**config.mk**
```make
export PLATFORM = ihp-sg13g2
export DESIGN_NAME = axi4_lite_register_bank_flat
export DESIGN_NICKNAME = d
export VERILOG_FILES = /design/src/rtl/axi4_lite_register_bank.sv /design/src/rtl/axi4_lite_register_bank_if.sv /design/src/flat_wrapper.sv
export SDC_FILE = /design/constraint.sdc
export NUM_CORES = 1
export LEC_CHECK = 0
export BUFFER_PORTS_ARGS = -buffer_cell sg13g2_buf_2
export CAP_MARGIN = 20
export CORE_ASPECT_RATIO = 1.4
export CORE_MARGIN = 17
export CORE_UTILIZATION = 51
export DETAILED_ROUTE_END_ITERATION = 8
export PLACE_DENSITY = 0.89
export SETUP_SLACK_MARGIN = 0.4
export SYNTH_ARGS = -nofsm -noshare
export SYNTH_HDL_FRONTEND = slang
export SYNTH_SLANG_ARGS = --single-unit
```
**constraint.sdc**
```tcl
create_clock -name aclk -period 1.85 [get_ports aclk]
set_input_delay 0.37 -clock aclk [delete_from_list [all_inputs] [get_ports aclk]]
set_output_delay 0.37 -clock aclk [all_outputs]
set_load 0.05 [all_outputs]
```
**src/rtl/axi4_lite_register_bank.sv**
```systemverilog
// rtl/axi4_lite_register_bank.sv - AXI4-Lite slave bank of 32-bit control/status registers
package axi4_lite_pkg;
   typedef struct packed {
      int unsigned addr_width;
      int unsigned data_width;
   } axi4_lite_cfg_t;
endpackage

module axi4_lite_register_bank #(
   parameter axi4_lite_pkg::axi4_lite_cfg_t C = '{default: 0},
   parameter int                N_REGS    = 8,
   parameter logic [N_REGS-1:0] RO_MASK   = '0,
   parameter logic [31:0]       RESET_VAL = '0
) (
   input  logic                  aclk,
   input  logic                  aresetn,
   axi4_lite_if.slave            axi4_s,
   output logic [N_REGS*32-1:0]  reg_out,
   input  logic [N_REGS*32-1:0]  reg_in,
   output logic [N_REGS-1:0]     wr_pulse
);
   // A zero field in the config means "use the natural 32-bit width".
   localparam int A  = (C.addr_width == 0) ? 32 : int'(C.addr_width);
   localparam int D  = (C.data_width == 0) ? 32 : int'(C.data_width);
   localparam int IW = (N_REGS > 1) ? $clog2(N_REGS) : 1;

   localparam logic [1:0] RESP_OKAY   = 2'b00;
   localparam logic [1:0] RESP_SLVERR = 2'b10;

   if (D != 32) begin : g_bad_width
      $error("axi4_lite_register_bank supports 32-bit data only");
   end

   typedef enum logic [1:0] {W_IDLE, W_HAVE_AW, W_HAVE_W, W_RESP} w_state_t;
   typedef enum logic       {R_IDLE, R_RESP} r_state_t;

   w_state_t      w_state_q, w_state_d;
   r_state_t      r_state_q, r_state_d;

   logic [31:0]   regs_q   [N_REGS];
   logic [31:0]   reg_in_a [N_REGS];

   logic [A-1:0]  aw_addr_q;
   logic [31:0]   w_data_q;
   logic [3:0]    w_strb_q;
   logic [1:0]    bresp_q;
   logic [31:0]   rdata_q;
   logic [1:0]    rresp_q;
   logic [N_REGS-1:0] wr_pulse_q;

   logic          awready, wready, bvalid, arready, rvalid;
   logic          commit, aw_lat_en, w_lat_en, ar_fire;
   logic [A-1:0]  c_addr, c_word, ar_word;
   logic [31:0]   c_data;
   logic [3:0]    c_strb;
   logic [IW-1:0] c_idx, ar_idx;
   logic          c_ok, ar_in_range;
   logic [31:0]   rd_data_d;
   logic [1:0]    rd_resp_d;

   for (genvar g = 0; g < N_REGS; g++) begin : g_pack
      assign reg_out[32*g +: 32] = regs_q[g];
      assign reg_in_a[g]         = reg_in[32*g +: 32];
   end

   assign axi4_s.awready = awready;
   assign axi4_s.wready  = wready;
   assign axi4_s.bvalid  = bvalid;
   assign axi4_s.bresp   = bresp_q;
   assign axi4_s.arready = arready;
   assign axi4_s.rvalid  = rvalid;
   assign axi4_s.rdata   = rdata_q;
   assign axi4_s.rresp   = rresp_q;
   assign wr_pulse       = wr_pulse_q;

   // Write FSM: collect AW and W in either order, commit when both halves are present.
   always_comb begin
      w_state_d = w_state_q;
      awready   = 1'b0;
      wready    = 1'b0;
      bvalid    = 1'b0;
      commit    = 1'b0;
      aw_lat_en = 1'b0;
      w_lat_en  = 1'b0;
      c_addr    = aw_addr_q;
      c_data    = w_data_q;
      c_strb    = w_strb_q;
      case (w_state_q)
         W_IDLE: begin
            awready = 1'b1;
            wready  = 1'b1;
            if (axi4_s.awvalid && axi4_s.wvalid) begin
               commit    = 1'b1;
               c_addr    = axi4_s.awaddr;
               c_data    = axi4_s.wdata;
               c_strb    = axi4_s.wstrb;
               w_state_d = W_RESP;
            end else if (axi4_s.awvalid) begin
               aw_lat_en = 1'b1;
               w_state_d = W_HAVE_AW;
            end else if (axi4_s.wvalid) begin
               w_lat_en  = 1'b1;
               w_state_d = W_HAVE_W;
            end
         end
         W_HAVE_AW: begin
            wready = 1'b1;
            if (axi4_s.wvalid) begin
               commit    = 1'b1;
               c_data    = axi4_s.wdata;
               c_strb    = axi4_s.wstrb;
               w_state_d = W_RESP;
            end
         end
         W_HAVE_W: begin
            awready = 1'b1;
            if (axi4_s.awvalid) begin
               commit    = 1'b1;
               c_addr    = axi4_s.awaddr;
               w_state_d = W_RESP;
            end
         end
         W_RESP: begin
            bvalid = 1'b1;
            if (axi4_s.bready) w_state_d = W_IDLE;
         end
         default: w_state_d = W_IDLE;
      endcase
   end

   // Write decode: word index, range check and read-only check.
   always_comb begin
      c_word = c_addr >> 2;
      c_idx  = c_word[IW-1:0];
      c_ok   = (c_word < A'(N_REGS)) && !RO_MASK[c_idx];
   end

   // Write FSM state, latched halves, response and strobe pulse.
   always_ff @(posedge aclk or negedge aresetn) begin
      if (!aresetn) begin
         w_state_q  <= W_IDLE;
         aw_addr_q  <= '0;
         w_data_q   <= '0;
         w_strb_q   <= '0;
         bresp_q    <= RESP_OKAY;
         wr_pulse_q <= '0;
      end else begin
         w_state_q  <= w_state_d;
         wr_pulse_q <= '0;
         if (aw_lat_en) aw_addr_q <= axi4_s.awaddr;
         if (w_lat_en) begin
            w_data_q <= axi4_s.wdata;
            w_strb_q <= axi4_s.wstrb;
         end
         if (commit) begin
            bresp_q <= c_ok ? RESP_OKAY : RESP_SLVERR;
            if (c_ok) wr_pulse_q[c_idx] <= 1'b1;
         end
      end
   end

   // Register storage with per-byte strobes; read-only slots never change.
   always_ff @(posedge aclk or negedge aresetn) begin
      if (!aresetn) begin
         for (int i = 0; i < N_REGS; i++) regs_q[i] <= RESET_VAL;
      end else if (commit && c_ok) begin
         for (int i = 0; i < N_REGS; i++) begin
            if (c_idx == IW'(i) && !RO_MASK[i]) begin
               for (int k = 0; k < 4; k++) begin
                  if (c_strb[k]) regs_q[i][8*k +: 8] <= c_data[8*k +: 8];
               end
            end
         end
      end
   end

   // Read FSM: accept AR when idle, hold the response until rready.
   always_comb begin
      r_state_d = r_state_q;
      arready   = 1'b0;
      rvalid    = 1'b0;
      ar_fire   = 1'b0;
      case (r_state_q)
         R_IDLE: begin
            arready = 1'b1;
            if (axi4_s.arvalid) begin
               ar_fire   = 1'b1;
               r_state_d = R_RESP;
            end
         end
         R_RESP: begin
            rvalid = 1'b1;
            if (axi4_s.rready) r_state_d = R_IDLE;
         end
         default: r_state_d = R_IDLE;
      endcase
   end

   // Read data select; uses pre-edge register values so a same-edge write is not visible.
   always_comb begin
      ar_word     = axi4_s.araddr >> 2;
      ar_idx      = ar_word[IW-1:0];
      ar_in_range = ar_word < A'(N_REGS);
      rd_data_d   = '0;
      rd_resp_d   = RESP_SLVERR;
      if (ar_in_range) begin
         rd_resp_d = RESP_OKAY;
         rd_data_d = RO_MASK[ar_idx] ? reg_in_a[ar_idx] : regs_q[ar_idx];
      end
   end

   // Read FSM state and registered response.
   always_ff @(posedge aclk or negedge aresetn) begin
      if (!aresetn) begin
         r_state_q <= R_IDLE;
         rdata_q   <= '0;
         rresp_q   <= RESP_OKAY;
      end else begin
         r_state_q <= r_state_d;
         if (ar_fire) begin
            rdata_q <= rd_data_d;
            rresp_q <= rd_resp_d;
         end
      end
   end
endmodule

```
**src/rtl/axi4_lite_register_bank_if.sv**
```systemverilog
// rtl/axi4_lite_register_bank_if.sv - AXI4-Lite channel bundle with master/slave views
interface axi4_lite_if #(
   parameter int ADDR_W = 32,
   parameter int DATA_W = 32
);
   logic [ADDR_W-1:0]   awaddr;
   logic                awvalid;
   logic                awready;
   logic [DATA_W-1:0]   wdata;
   logic [DATA_W/8-1:0] wstrb;
   logic                wvalid;
   logic                wready;
   logic [1:0]          bresp;
   logic                bvalid;
   logic                bready;
   logic [ADDR_W-1:0]   araddr;
   logic                arvalid;
   logic                arready;
   logic [DATA_W-1:0]   rdata;
   logic [1:0]          rresp;
   logic                rvalid;
   logic                rready;

   modport master (
      output awaddr, awvalid, wdata, wstrb, wvalid, bready, araddr, arvalid, rready,
      input  awready, wready, bresp, bvalid, arready, rdata, rresp, rvalid
   );

   modport slave (
      input  awaddr, awvalid, wdata, wstrb, wvalid, bready, araddr, arvalid, rready,
      output awready, wready, bresp, bvalid, arready, rdata, rresp, rvalid
   );
endinterface

```
**src/flat_wrapper.sv**
```systemverilog
// flat-port wrapper written by rule: the top's interface ports become plain ports
module axi4_lite_register_bank_flat import axi4_lite_pkg::*;
#(
   parameter axi4_lite_pkg::axi4_lite_cfg_t C = '{default: 0},
   parameter int                N_REGS    = 8,
   parameter logic [N_REGS-1:0] RO_MASK   = '0,
   parameter logic [31:0]       RESET_VAL = '0
)
  (aclk, aresetn, reg_out, reg_in, wr_pulse, axi4_s_awaddr, axi4_s_awvalid, axi4_s_wdata, axi4_s_wstrb, axi4_s_wvalid, axi4_s_bready, axi4_s_araddr, axi4_s_arvalid, axi4_s_rready, axi4_s_awready, axi4_s_wready, axi4_s_bresp, axi4_s_bvalid, axi4_s_arready, axi4_s_rdata, axi4_s_rresp, axi4_s_rvalid);
  axi4_lite_if #(.ADDR_W(32), .DATA_W(32)) axi4_s_i ();
  input  logic aclk;
  input  logic aresetn;
  output logic [N_REGS*32-1:0] reg_out;
  input  logic [N_REGS*32-1:0] reg_in;
  output logic [N_REGS-1:0] wr_pulse;
  input wire logic [$bits(axi4_s_i.awaddr)-1:0] axi4_s_awaddr;
  input wire logic [$bits(axi4_s_i.awvalid)-1:0] axi4_s_awvalid;
  input wire logic [$bits(axi4_s_i.wdata)-1:0] axi4_s_wdata;
  input wire logic [$bits(axi4_s_i.wstrb)-1:0] axi4_s_wstrb;
  input wire logic [$bits(axi4_s_i.wvalid)-1:0] axi4_s_wvalid;
  input wire logic [$bits(axi4_s_i.bready)-1:0] axi4_s_bready;
  input wire logic [$bits(axi4_s_i.araddr)-1:0] axi4_s_araddr;
  input wire logic [$bits(axi4_s_i.arvalid)-1:0] axi4_s_arvalid;
  input wire logic [$bits(axi4_s_i.rready)-1:0] axi4_s_rready;
  output wire logic [$bits(axi4_s_i.awready)-1:0] axi4_s_awready;
  output wire logic [$bits(axi4_s_i.wready)-1:0] axi4_s_wready;
  output wire logic [$bits(axi4_s_i.bresp)-1:0] axi4_s_bresp;
  output wire logic [$bits(axi4_s_i.bvalid)-1:0] axi4_s_bvalid;
  output wire logic [$bits(axi4_s_i.arready)-1:0] axi4_s_arready;
  output wire logic [$bits(axi4_s_i.rdata)-1:0] axi4_s_rdata;
  output wire logic [$bits(axi4_s_i.rresp)-1:0] axi4_s_rresp;
  output wire logic [$bits(axi4_s_i.rvalid)-1:0] axi4_s_rvalid;
  assign axi4_s_i.awaddr = axi4_s_awaddr;
  assign axi4_s_i.awvalid = axi4_s_awvalid;
  assign axi4_s_i.wdata = axi4_s_wdata;
  assign axi4_s_i.wstrb = axi4_s_wstrb;
  assign axi4_s_i.wvalid = axi4_s_wvalid;
  assign axi4_s_i.bready = axi4_s_bready;
  assign axi4_s_i.araddr = axi4_s_araddr;
  assign axi4_s_i.arvalid = axi4_s_arvalid;
  assign axi4_s_i.rready = axi4_s_rready;
  assign axi4_s_awready = axi4_s_i.awready;
  assign axi4_s_wready = axi4_s_i.wready;
  assign axi4_s_bresp = axi4_s_i.bresp;
  assign axi4_s_bvalid = axi4_s_i.bvalid;
  assign axi4_s_arready = axi4_s_i.arready;
  assign axi4_s_rdata = axi4_s_i.rdata;
  assign axi4_s_rresp = axi4_s_i.rresp;
  assign axi4_s_rvalid = axi4_s_i.rvalid;
  axi4_lite_register_bank #(.C(C), .N_REGS(N_REGS), .RO_MASK(RO_MASK), .RESET_VAL(RESET_VAL)) u_core (.aclk(aclk), .aresetn(aresetn), .axi4_s(axi4_s_i), .reg_out(reg_out), .reg_in(reg_in), .wr_pulse(wr_pulse));
endmodule
```
==> results of run 1 <==
-- flip-flops by register name, indices dropped and copies added (netlist names) --
signal and cells:
u_core.axi4_s.bresp 1, u_core.w_state_q 2, u_core.axi4_s.rresp 1, u_core.reg_out 256, u_core.aw_addr_q 30, u_core.w_strb_q 4
u_core.axi4_s.rdata 32, u_core.wr_pulse 8, u_core.r_state_q 1, u_core.w_data_q 32
-- cells by family after synthesis --
family / count (synthesis)
compound gates: 87
buf+inv: 135
flops: 367
mux: 416
other cells: 1
simple gates: 173
-- metal layers --
layer   GRT usage, %  share of wire (%)  vias to the layer above
Metal1             -                  -                     5791
Metal2          30.9                 51                     6154
Metal3          19.8                 45                      409
Metal4         0.439                3.8                        2
Metal5             0              0.014                        -
-- through the flow --
stage	hold slack, ps	setup slack [ps]
4_1_cts	194	240
3_5_place_dp	275	-160
5_1_grt	204	143
6_report	251	201
3_3_place_gp	272	-148
2_1_floorplan	297	267
-- power breakdown --
| group | switching, mW | total (mW) | internal, mW |
|---|---|---|---|
| clock | 2.32 | 6.80 | 4.48 |
| combinational | 1.51 | 2.60 | 1.09 |
| sequential | 0.339 | 12.1 | 11.8 |
| total | 4.17 | 21.5 | 17.3 |
-- cell usage after synthesis, drive strengths merged (2+ instances only) --
library cell  number  share of area [%]
o21ai             41                1.2
nor4              34                1.9
mux2             352                 21
nand4             27               0.95
a21o               5               0.21
buf              125                4.5
or3                2              0.082
nor2               7               0.19
a21oi             41                1.2
nor3               7               0.23
inv               10               0.18
and2               2              0.065
mux4              64                7.9
nor2b             44                1.3
nand3              6               0.18
dfrbpq           367                 58
nand2             40               0.95
-- worst min-delay path by stage --
| stage | startpoint | endpoint | slack (ps) | cells after the start |
|---|---|---|---|---|
| 2_1_floorplan | u_core.w_strb_q[3] | u_core.w_strb_q[3] | 300 | 1 |
| 3_3_place_gp | u_core.axi4_s.rdata[20] | u_core.axi4_s.rdata[20] | 270 | 2 |
| 3_5_place_dp | u_core.axi4_s.rdata[11] | u_core.axi4_s.rdata[11] | 270 | 2 |
| 4_1_cts | axi4_s_rready | u_core.r_state_q | 190 | 2 |
| 5_1_grt | axi4_s_rready | u_core.r_state_q | 200 | 2 |
| 6_report | axi4_s_rready | u_core.r_state_q | 250 | 2 |
-- critical path, cell delays in order --
cell	delay, ps
buf_2	70
nor4_2	200
and4_1	190
nand4_1	160
and2_2	170
buf_8	100
buf_8	80
nor4_2	140
buf_8	150
mux2_1	160
-- layout make-up --
cell class / instances / area (µm²) / share of cell area (%)
sequential: 367 / 18000 / 47.1
multi-input combinational: 676 / 11500 / 30.1
clock inverter: 1 / 5.44 / 0.0142
clock buffer: 57 / 2590 / 6.76
timing repair buffer: 624 / 6060 / 15.9
inverter: 10 / 56.2 / 0.147
tie: 2 / 14.5 / 0.0380
-- repair_timing --
| action | 4_1_cts | 5_1_grt |
|---|---|---|
| setup buffers | 17 | 6 |
| pin swaps | 17 | 10 |
| gates resized for setup | 20 | 16 |
| setup endpoints to repair | 264 | 264 |
==> metrics.md, run 1 <==
| Metric | Value |
|---|---|
| Final instance area | `38200 µm²` |
| Crit Path Category | `in2reg` |
| Wire length per cell | `44.5 µm` |
| Largest family of logic cells by synthesized area | `multiplexers` |
| Final design utilization | `64.2%` |
| Setup TNS | `0 ps` |
| Reg2reg start | `u_core.aw_addr_q[18]` |
| Power Total | `21.5 mW` |
| TritonCTS clock tree | `done` |
| Leakage | `1700 nW` |
| First-pass GRT wire length | `111000 µm` |
| Worst slew pin tran | `345 ps` |
| Largest net degree at the start of global routing | `9` |
| Startpoint Class | `primary input` |
| Prevailing post-synth register cell | `dfrbpq_1` |
| Post-synthesis mux area share | `28.6%` |
| Internal reg-to-reg setup slack | `210 ps` |
| TritonCTS Buffers | `55` |
| Grt ovf | `0` |
| DR vias/cell | `7.11` |
| Worst flop-to-flop path endpoint | `u_core.reg_out[140]` |
| RSZ-0062 raised after global routing | `yes` |
| Core Box Area | `59600 µm²` |
| Vias in the first global route | `12800` |
| WL final | `77400 µm` |
| Critical path peak fanout | `8` |
| Worst setup path start | `axi4_s_awaddr[20]` |
| Mapped cell area | `30900 µm²` |
| Die Ht | `325 µm` |
| Fraction of layout cells with a size suffix above 1 | `34.2%` |
| Most frequent cells in the layout | `buf_2, dfrbpq_1, mux2_1` |
| Number of port buffers | `405` |
| Worst-path clk slew | `20 ps` |
| Final critical-path share of the clock period | `89.1%` |
| Worst min path class | `in2reg` |
| DR vias | `12400` |
| Initial antenna violation count | `0` |
| Ant. Diodes | `0` |
| Crit path DAT | `1800 ps` |
| Max-fanout violation count | `0` |
| Max-slew headroom | `86.2%` |
| Req. time, crit path | `2000 ps` |
| Non-filler cells, final | `1737` |
| PwrDens | `562 nW/µm²` |
| CTS Sinks | `367` |
| Dpl hpwl | `56800 µm` |
| Worst-case clock buffer depth | `3` |
| Die W | `242 µm` |
| Post-route minimum period | `1650 ps` |
| # DRC | `0` |
| Row cnt | `76` |
| Seq cells post-synth | `367` |
| Distinct cell type count after synthesis | `31` |
| Total Routing Usage GR | `12.5%` |
| # fillers | `2467` |
| Reg2reg path depth | `9` |
| Final antenna-violating net count | `0` |
| DIE AREA | `78700 µm²` |
| Routed Metal3 length | `34900 µm` |
| Max cap viols | `0` |
| Starting Density | `51.9%` |
| Fin Clk Skew | `7.41 ps` |
| Commonest non-fill, non-tap cell in the layout | `buf_2` |
| Routability cong. | `0.603` |
| Status | `finished clean` |
| DP Area | `35200 µm²` |
| Endpoint class of the critical path | `flip-flop` |
| Ys Warns | `1` |
| Simple-gate share of the synthesized area | `5.99%` |
| End of the critical path | `u_core.reg_out[140]` |
| Num tapcells | `0` |
| Cts hold-fix bufs | `0` |
| DRT iter0 DRCs | `815` |
| # setup viols final | `0` |
| WL Metal4 | `2980 µm` |
| Avg Cell Area, Syn | `26.2 µm²` |
| Hold Vio Cnt, Final | `0` |
| Post-synthesis compound-gate area fraction | `2.61%` |
| H-tree levels | `3` |
| Pre-antenna DRT Iters | `5` |
| Total I/O pin count | `668` |
| Post-placement cell count | `1656` |
| Max Clk Rate | `0.607 GHz` |
| Slew Viols, Final | `0` |
| Layout area overhead | `23.7%` |
| Clock root buffer | `buf_16` |
| Syn Inst Count | `1179` |
| Post-synthesis sequential area ratio | `58.2%` |
| Xor and xnor area share after synthesis | `0%` |
| Routed length on Metal2 | `39500 µm` |
| Peak supply drop | `0.00990 V` |
| Clock Latency Late Sink | `270 ps` |
| Fin nets | `2099` |
(Power assumes the default switching activity.)
==> run 2: changes to the inputs <==
- CORE_UTILIZATION: 51 -> 46
- PLACE_DENSITY: 0.89 -> 0.85
- clock period: 1.85 -> 1.5 ns (I/O delays scaled with it)
==> metrics.md, run 2 (synthesized netlist as in run 1, its figures left out) <==
| Metric | Value |
|---|---|
| Status | `finished, violations left` |
| Failing checks | `setup timing` |
| Req. time, crit path | `1660 ps (-340 ps)` |
| Worst min path class | `in2reg` |
| Leakage | `2040 nW (+20%)` |
| Routed Metal3 length | `33700 µm (-3.4%)` |
| Worst-path clk slew | `30 ps (about the same)` |
| Crit path DAT | `1760 ps (-40 ps)` |
| # DRC | `0 (unchanged)` |
| Fin Clk Skew | `7.08 ps (-0.329 ps)` |
| Layout area overhead | `28.0%` |
| # fillers | `2962 (+20%)` |
| Row cnt | `80 (+5.3%)` |
| Commonest non-fill, non-tap cell in the layout | `buf_2` |
| Die W | `253 µm (+4.6%)` |
| Core Box Area | `66000 µm² (+11%)` |
| Slew Viols, Final | `0 (unchanged)` |
| Routability cong. | `0.596 (-1.1%)` |
| Number of port buffers | `405 (unchanged)` |
| Fraction of layout cells with a size suffix above 1 | `35.4% (+1.2 points)` |
| Clock share of power | `31.1% (-0.5 points)` |
| Peak supply drop | `0.00874 V (-12%)` |
| Clock root buffer | `buf_16` |
| Cts hold-fix bufs | `0 (unchanged)` |
| CTS Sinks | `367 (unchanged)` |
| Pre-antenna DRT Iters | `4 (-1)` |
| Dpl hpwl | `58300 µm (+2.8%)` |
| DRT iter0 DRCs | `786 (-3.6%)` |
| Die Ht | `341 µm (+4.7%)` |
| Fin nets | `2158 (+2.8%)` |
| Worst-case clock buffer depth | `3 (unchanged)` |
| Total Routing Usage GR | `11.4% (-1.2 points)` |
| Max cap viols | `0 (unchanged)` |
| Final antenna-violating net count | `0 (unchanged)` |
| Num tapcells | `0 (unchanged)` |
| DR vias/cell | `6.69 (-6.0%)` |
| Starting Density | `46.8% (-5.1 points)` |
| Max-slew headroom | `90.1% (+3.8 points)` |
| Non-filler cells, final | `1797 (+3.5%)` |
| Flop pwr share | `55.3% (-1.0 points)` |
| Max Clk Rate | `0.625 GHz` |
| Critical path peak fanout | `8 (unchanged)` |
| Worst setup margin | `-100 ps (-302 ps)` |
| Comb power frac | `13.6% (+1.5 points)` |
| # setup viols final | `226 (+226)` |
| Post-route minimum period | `1600 ps` |
| Int Power | `21.8 mW (+26%)` |
| Hold Vio Cnt, Final | `0 (unchanged)` |
| First-pass GRT wire length | `110000 µm (-1.2%)` |
| H-tree levels | `3 (unchanged)` |
| TritonCTS Buffers | `55 (unchanged)` |
| Max reg flops | `256 (unchanged)` |
| Largest net degree at the start of global routing | `9 (unchanged)` |
| Routed length on Metal2 | `40100 µm (+1.7%)` |
| RSZ-0062 raised after global routing | `yes` |
| Post-placement cell count | `1722 (+4.0%)` |
| Vias in the first global route | `12700 (-1.1%)` |
| PwrDens | `680 nW/µm² (+21%)` |
| Crit-path cells | `buf_2, nor4_2, and4_1, nand4_1, buf_2, nand2_2, buf_8, buf_16, nand4_1, buf_8, mux2_1` |
| Crit Path Category | `in2reg` |
| Initial antenna violation count | `1 (+1)` |
| Endpoint class of the critical path | `flip-flop` |
| Total I/O pin count | `668 (unchanged)` |
| DIE AREA | `86200 µm² (+9.5%)` |
| Worst hold slack | `164 ps (-86.2 ps)` |
| Switch share | `19.1% (-0.29 points)` |
| WL Metal4 | `2610 µm (-12%)` |
| DR vias | `12000 (-2.7%)` |
| Wire length per cell | `42.5 µm (-4.5%)` |
| Startpoint Class | `primary input` |
| Max-fanout violation count | `0 (unchanged)` |
| Most frequent cells in the layout | `buf_2, dfrbpq_1, mux2_1` |
| TritonCTS clock tree | `done` |
| Grt ovf | `0 (unchanged)` |
| CP max-delay cell | `and4_1` |
| Worst slew pin tran | `249 ps (-96.2 ps)` |
| CP max stage delay | `200 ps (about the same)` |
| WL final | `76500 µm (-1.2%)` |
| Psw | `5.14 mW (+23%)` |
| Clock Latency Late Sink | `280 ps (about the same)` |
| Internal reg-to-reg setup slack | `-60 ps (-270 ps)` |
| Final critical-path share of the clock period | `107%` |
## run 2: area by class of cell
cell class	instances	area, µm²	share of cell area, %
multi-input cells	676	11500	29.1
inverters	10	67.1	0.170
clock inverters	1	5.44	0.0138
clock buffers	57	2590	6.54
diodes	1	5.44	0.0138
tie cells	2	14.5	0.0367
flip-flops and latches	367	18000	45.5
repair buffers	683	7370	18.6
## run 2: repair_timing
item	in CTS	in global routing
cloned	0	0
endpoints found under the setup margin	304	319
resized for setup	53	32
pin swaps	29	12
setup buffers	9	7
## run 2: power by group through the flow
| stage | Sequential, mW | Combinational [mW] | Clock (mW) |
|---|---|---|---|
| after floorplan | 14.9 | 2.36 | 0 |
| after global placement | 14.9 | 3.30 | 0 |
| after detailed placement | 14.9 | 3.45 | 0 |
| after CTS | 14.8 | 3.59 | 8.39 |
| after global routing | 14.9 | 3.94 | 8.73 |
| final | 14.9 | 3.67 | 8.37 |
## run 2: worst max-delay path, delay by kind of cell
family	cells	cell delay (ps)
mux	1	140
buf+inv	5	540
simple gates	5	770
## run 2: final timing paths
path | cells past startpoint | to | from
setup / recovery | 11 | u_core.reg_out[237] | axi4_s_awaddr[27]
hold / removal | 2 | u_core.r_state_q | axi4_s_rready
setup reg to reg | 10 | u_core.reg_out[237] | u_core.w_state_q[0]
hold reg to reg | 2 | u_core.axi4_s.rdata[29] | u_core.axi4_s.rdata[29]
max in group asynchronous | 4 | u_core.reg_out[181] | aresetn
min in group asynchronous | 1 | u_core.w_data_q[15] | aresetn
## run 2: per-layer routing
layer,track usage (%),share of wire [%],vias up
Metal4,0.618,3.4,0
Metal5,0,0,-
Metal2,28.3,52,5795
Metal1,-,-,5913
Metal3,17.7,44,309
## run 2: through the flow
step / util, % / power [mW] / setup slack (ps) / area, µm² / setup TNS [ps]
6_report: 59.9 / 26.9 / -100 / 39600 / -12560
5_1_grt: 59.9 / 27.6 / -143 / 39600 / -20120
4_1_cts: 59.3 / 26.8 / -45.8 / 39200 / -1510
3_5_place_dp: 54.7 / 18.4 / -373 / 36100 / -79450
3_3_place_gp: 54.7 / 18.2 / -356 / 36100 / -68900
2_1_floorplan: - / 17.2 / -13.6 / 31100 / -217
==> run 3: changes to the inputs <==
- PLACE_DENSITY: 0.85 -> 0.78
==> metrics.md, run 3 (synthesized netlist as in run 1, its figures left out) <==
| Metric | Value |
|---|---|
| WL Metal4 | `2250 µm (-14%)` |
| Number of port buffers | `405 (unchanged)` |
| First-pass GRT wire length | `108000 µm (-1.5%)` |
| TritonCTS clock tree | `done` |
| Cts hold-fix bufs | `0 (unchanged)` |
| Status | `finished, violations left` |
| Worst-case clock buffer depth | `3 (unchanged)` |
| Initial antenna violation count | `1 (unchanged)` |
| Vias in the first global route | `12600 (-0.54%)` |
| Clock root buffer | `buf_16` |
| Core Box Area | `66000 µm² (unchanged)` |
| Worst-path clk slew | `30 ps (about the same)` |
| Dpl hpwl | `57800 µm (-0.86%)` |
| DR vias | `12000 (+0.042%)` |
| Die Ht | `341 µm (unchanged)` |
| Routed Metal3 length | `35200 µm (+4.5%)` |
| Fin nets | `2160 (+0.093%)` |
| Hold path cells | `2 (unchanged)` |
| H-tree levels | `3 (unchanged)` |
| Max reg flops | `256 (unchanged)` |
| Num tapcells | `0 (unchanged)` |
| Pre-antenna DRT Iters | `5 (+1)` |
| Peak supply drop | `0.00975 V (+12%)` |
| Fraction of layout cells with a size suffix above 1 | `36.0% (+0.63 points)` |
| Critical path peak fanout | `8 (unchanged)` |
| Setup TNS | `-2220 ps (+10340 ps)` |
| Leakage | `2010 nW (-1.2%)` |
| Worst setup margin | `-66.0 ps (+34.4 ps)` |
| # setup viols final | `97 (-57%)` |
| Ant. Diodes | `0 (-1)` |
| Failing checks | `setup timing` |
| Max-slew headroom | `89.6% (-0.49 points)` |
| # fillers | `3093 (+4.4%)` |
| Total Routing Usage GR | `11.3% (-0.094 points)` |
| Starting Density | `46.8% (unchanged)` |
| DRT iter0 DRCs | `732 (-6.9%)` |
| Final antenna-violating net count | `0 (unchanged)` |
| Grt ovf | `0 (unchanged)` |
| Post-route minimum period | `1570 ps (-34.4 ps)` |
| Hold Vio Cnt, Final | `0 (unchanged)` |
| WL final | `76700 µm (+0.26%)` |
| Row cnt | `80 (unchanged)` |
| # DRC | `0 (unchanged)` |
| Fin Clk Skew | `11.3 ps (+4.26 ps)` |
| Req. time, crit path | `1650 ps (about the same)` |
| Clock Latency Late Sink | `280 ps (about the same)` |
| TritonCTS Buffers | `55 (unchanged)` |
| Worst min path class | `in2reg` |
| Worst slew pin tran | `261 ps (+12.3 ps)` |
| Die W | `253 µm (unchanged)` |
| Max cap viols | `0 (unchanged)` |
| Crit Path Category | `reg2reg` |
| Reg2reg path depth | `11 (+1)` |
| PwrDens | `682 nW/µm² (+0.24%)` |
| RSZ-0062 raised after global routing | `yes` |
| Power Total | `27.0 mW (+0.25%)` |
| CP max-delay cell | `dfrbpq_2` |
| Slew Viols, Final | `0 (unchanged)` |
| Startpoint Class | `flip-flop` |
| Endpoint class of the critical path | `flip-flop` |
| DR vias/cell | `6.69 (about the same)` |
| Routability cong. | `0.595 (-0.15%)` |
| Max-fanout violation count | `0 (unchanged)` |
| Highest metal used | `Metal4` |
| CTS Sinks | `367 (unchanged)` |
| CP max stage delay | `190 ps (about the same)` |
| Final critical-path share of the clock period | `104% (-2.3 points)` |
| Commonest non-fill, non-tap cell in the layout | `buf_2` |
| Routed length on Metal2 | `39200 µm (-2.4%)` |
| Max Clk Rate | `0.639 GHz (+2.2%)` |
| Largest net degree at the start of global routing | `9 (unchanged)` |
| Crit path DAT | `1720 ps (-40 ps)` |
| Pre-CTS setup slack | `-318 ps (+55.7 ps)` |
| Wire length per cell | `42.6 µm (+0.20%)` |
| Total I/O pin count | `668 (unchanged)` |
| Layout area overhead | `28.0% (about the same)` |
| Crit-path cells | `nor2b_2, nor2b_2, buf_1, nand4_1, buf_2, and2_2, buf_8, buf_1, nor4_2, buf_8, mux2_1` |
| DIE AREA | `86200 µm² (unchanged)` |
| Most frequent cells in the layout | `buf_2, dfrbpq_1, mux2_1` |
[run 3: metrics by stage]
| stage | hold slack [ps] | utilization, % | area (µm²) | cells |
|---|---|---|---|---|
| floorplan | 297 | - | 31100 | 1180 |
| global placement | 271 | 54.6 | 36000 | 1722 |
| detailed placement | 275 | 54.6 | 36100 | 1723 |
| CTS | 118 | 59.3 | 39200 | 1790 |
| global route | 111 | 59.9 | 39600 | 1798 |
| finish | 161 | 59.9 | 39600 | 1798 |
[run 3: metal layers]
metal / vias up / track usage [%]
Metal5: - / 0
Metal4: 0 / 0.311
Metal1: 5913 / -
Metal2: 5821 / 27.2
Metal3: 288 / 18.5
[run 3: worst paths after layout]
kind,slack (ps),from,end
worst max-delay path,-70,u_core.w_state_q[0],u_core.reg_out[79]
min in group asynchronous,500,aresetn,u_core.reg_out[128]
worst min-delay path,160,axi4_s_rready,u_core.r_state_q
worst max register to register,-70,u_core.w_state_q[0],u_core.reg_out[79]
max in group asynchronous,520,aresetn,u_core.aw_addr_q[7]
worst min register to register,280,u_core.axi4_s.rdata[12],u_core.axi4_s.rdata[12]
[run 3: power by group]
part	switching (mW)	total [mW]	internal (mW)
sequential	0.382	14.9	14.5
combinational	1.94	3.70	1.76
clock	2.86	8.38	5.52
[run 3: critical path, delay by kind of cell, from the launching register on]
family	cells	cell delay (ps)
buffers and inverters	5	520
flip-flops	1	190
multiplexers	1	160
AND/OR/NAND/NOR	5	560
[run 3: layout make-up]
cell class | instances | area [µm²] | area share, %
clock buffer | 57 | 2590 | 6.53
clock inverter | 1 | 5.44 | 0.0138
inverter | 10 | 63.5 | 0.161
multi-input combinational | 676 | 11500 | 29.2
sequential | 367 | 18000 | 45.5
tie | 2 | 14.5 | 0.0367
timing repair buffer | 685 | 7360 | 18.6
[run 3: repair_timing]
item                                   CTS  global route
setup endpoints to repair              301           339
endpoints found under the hold margin    0             0
pin swaps                               34            20
gates resized for setup                 62            36
setup buffers                            9             8
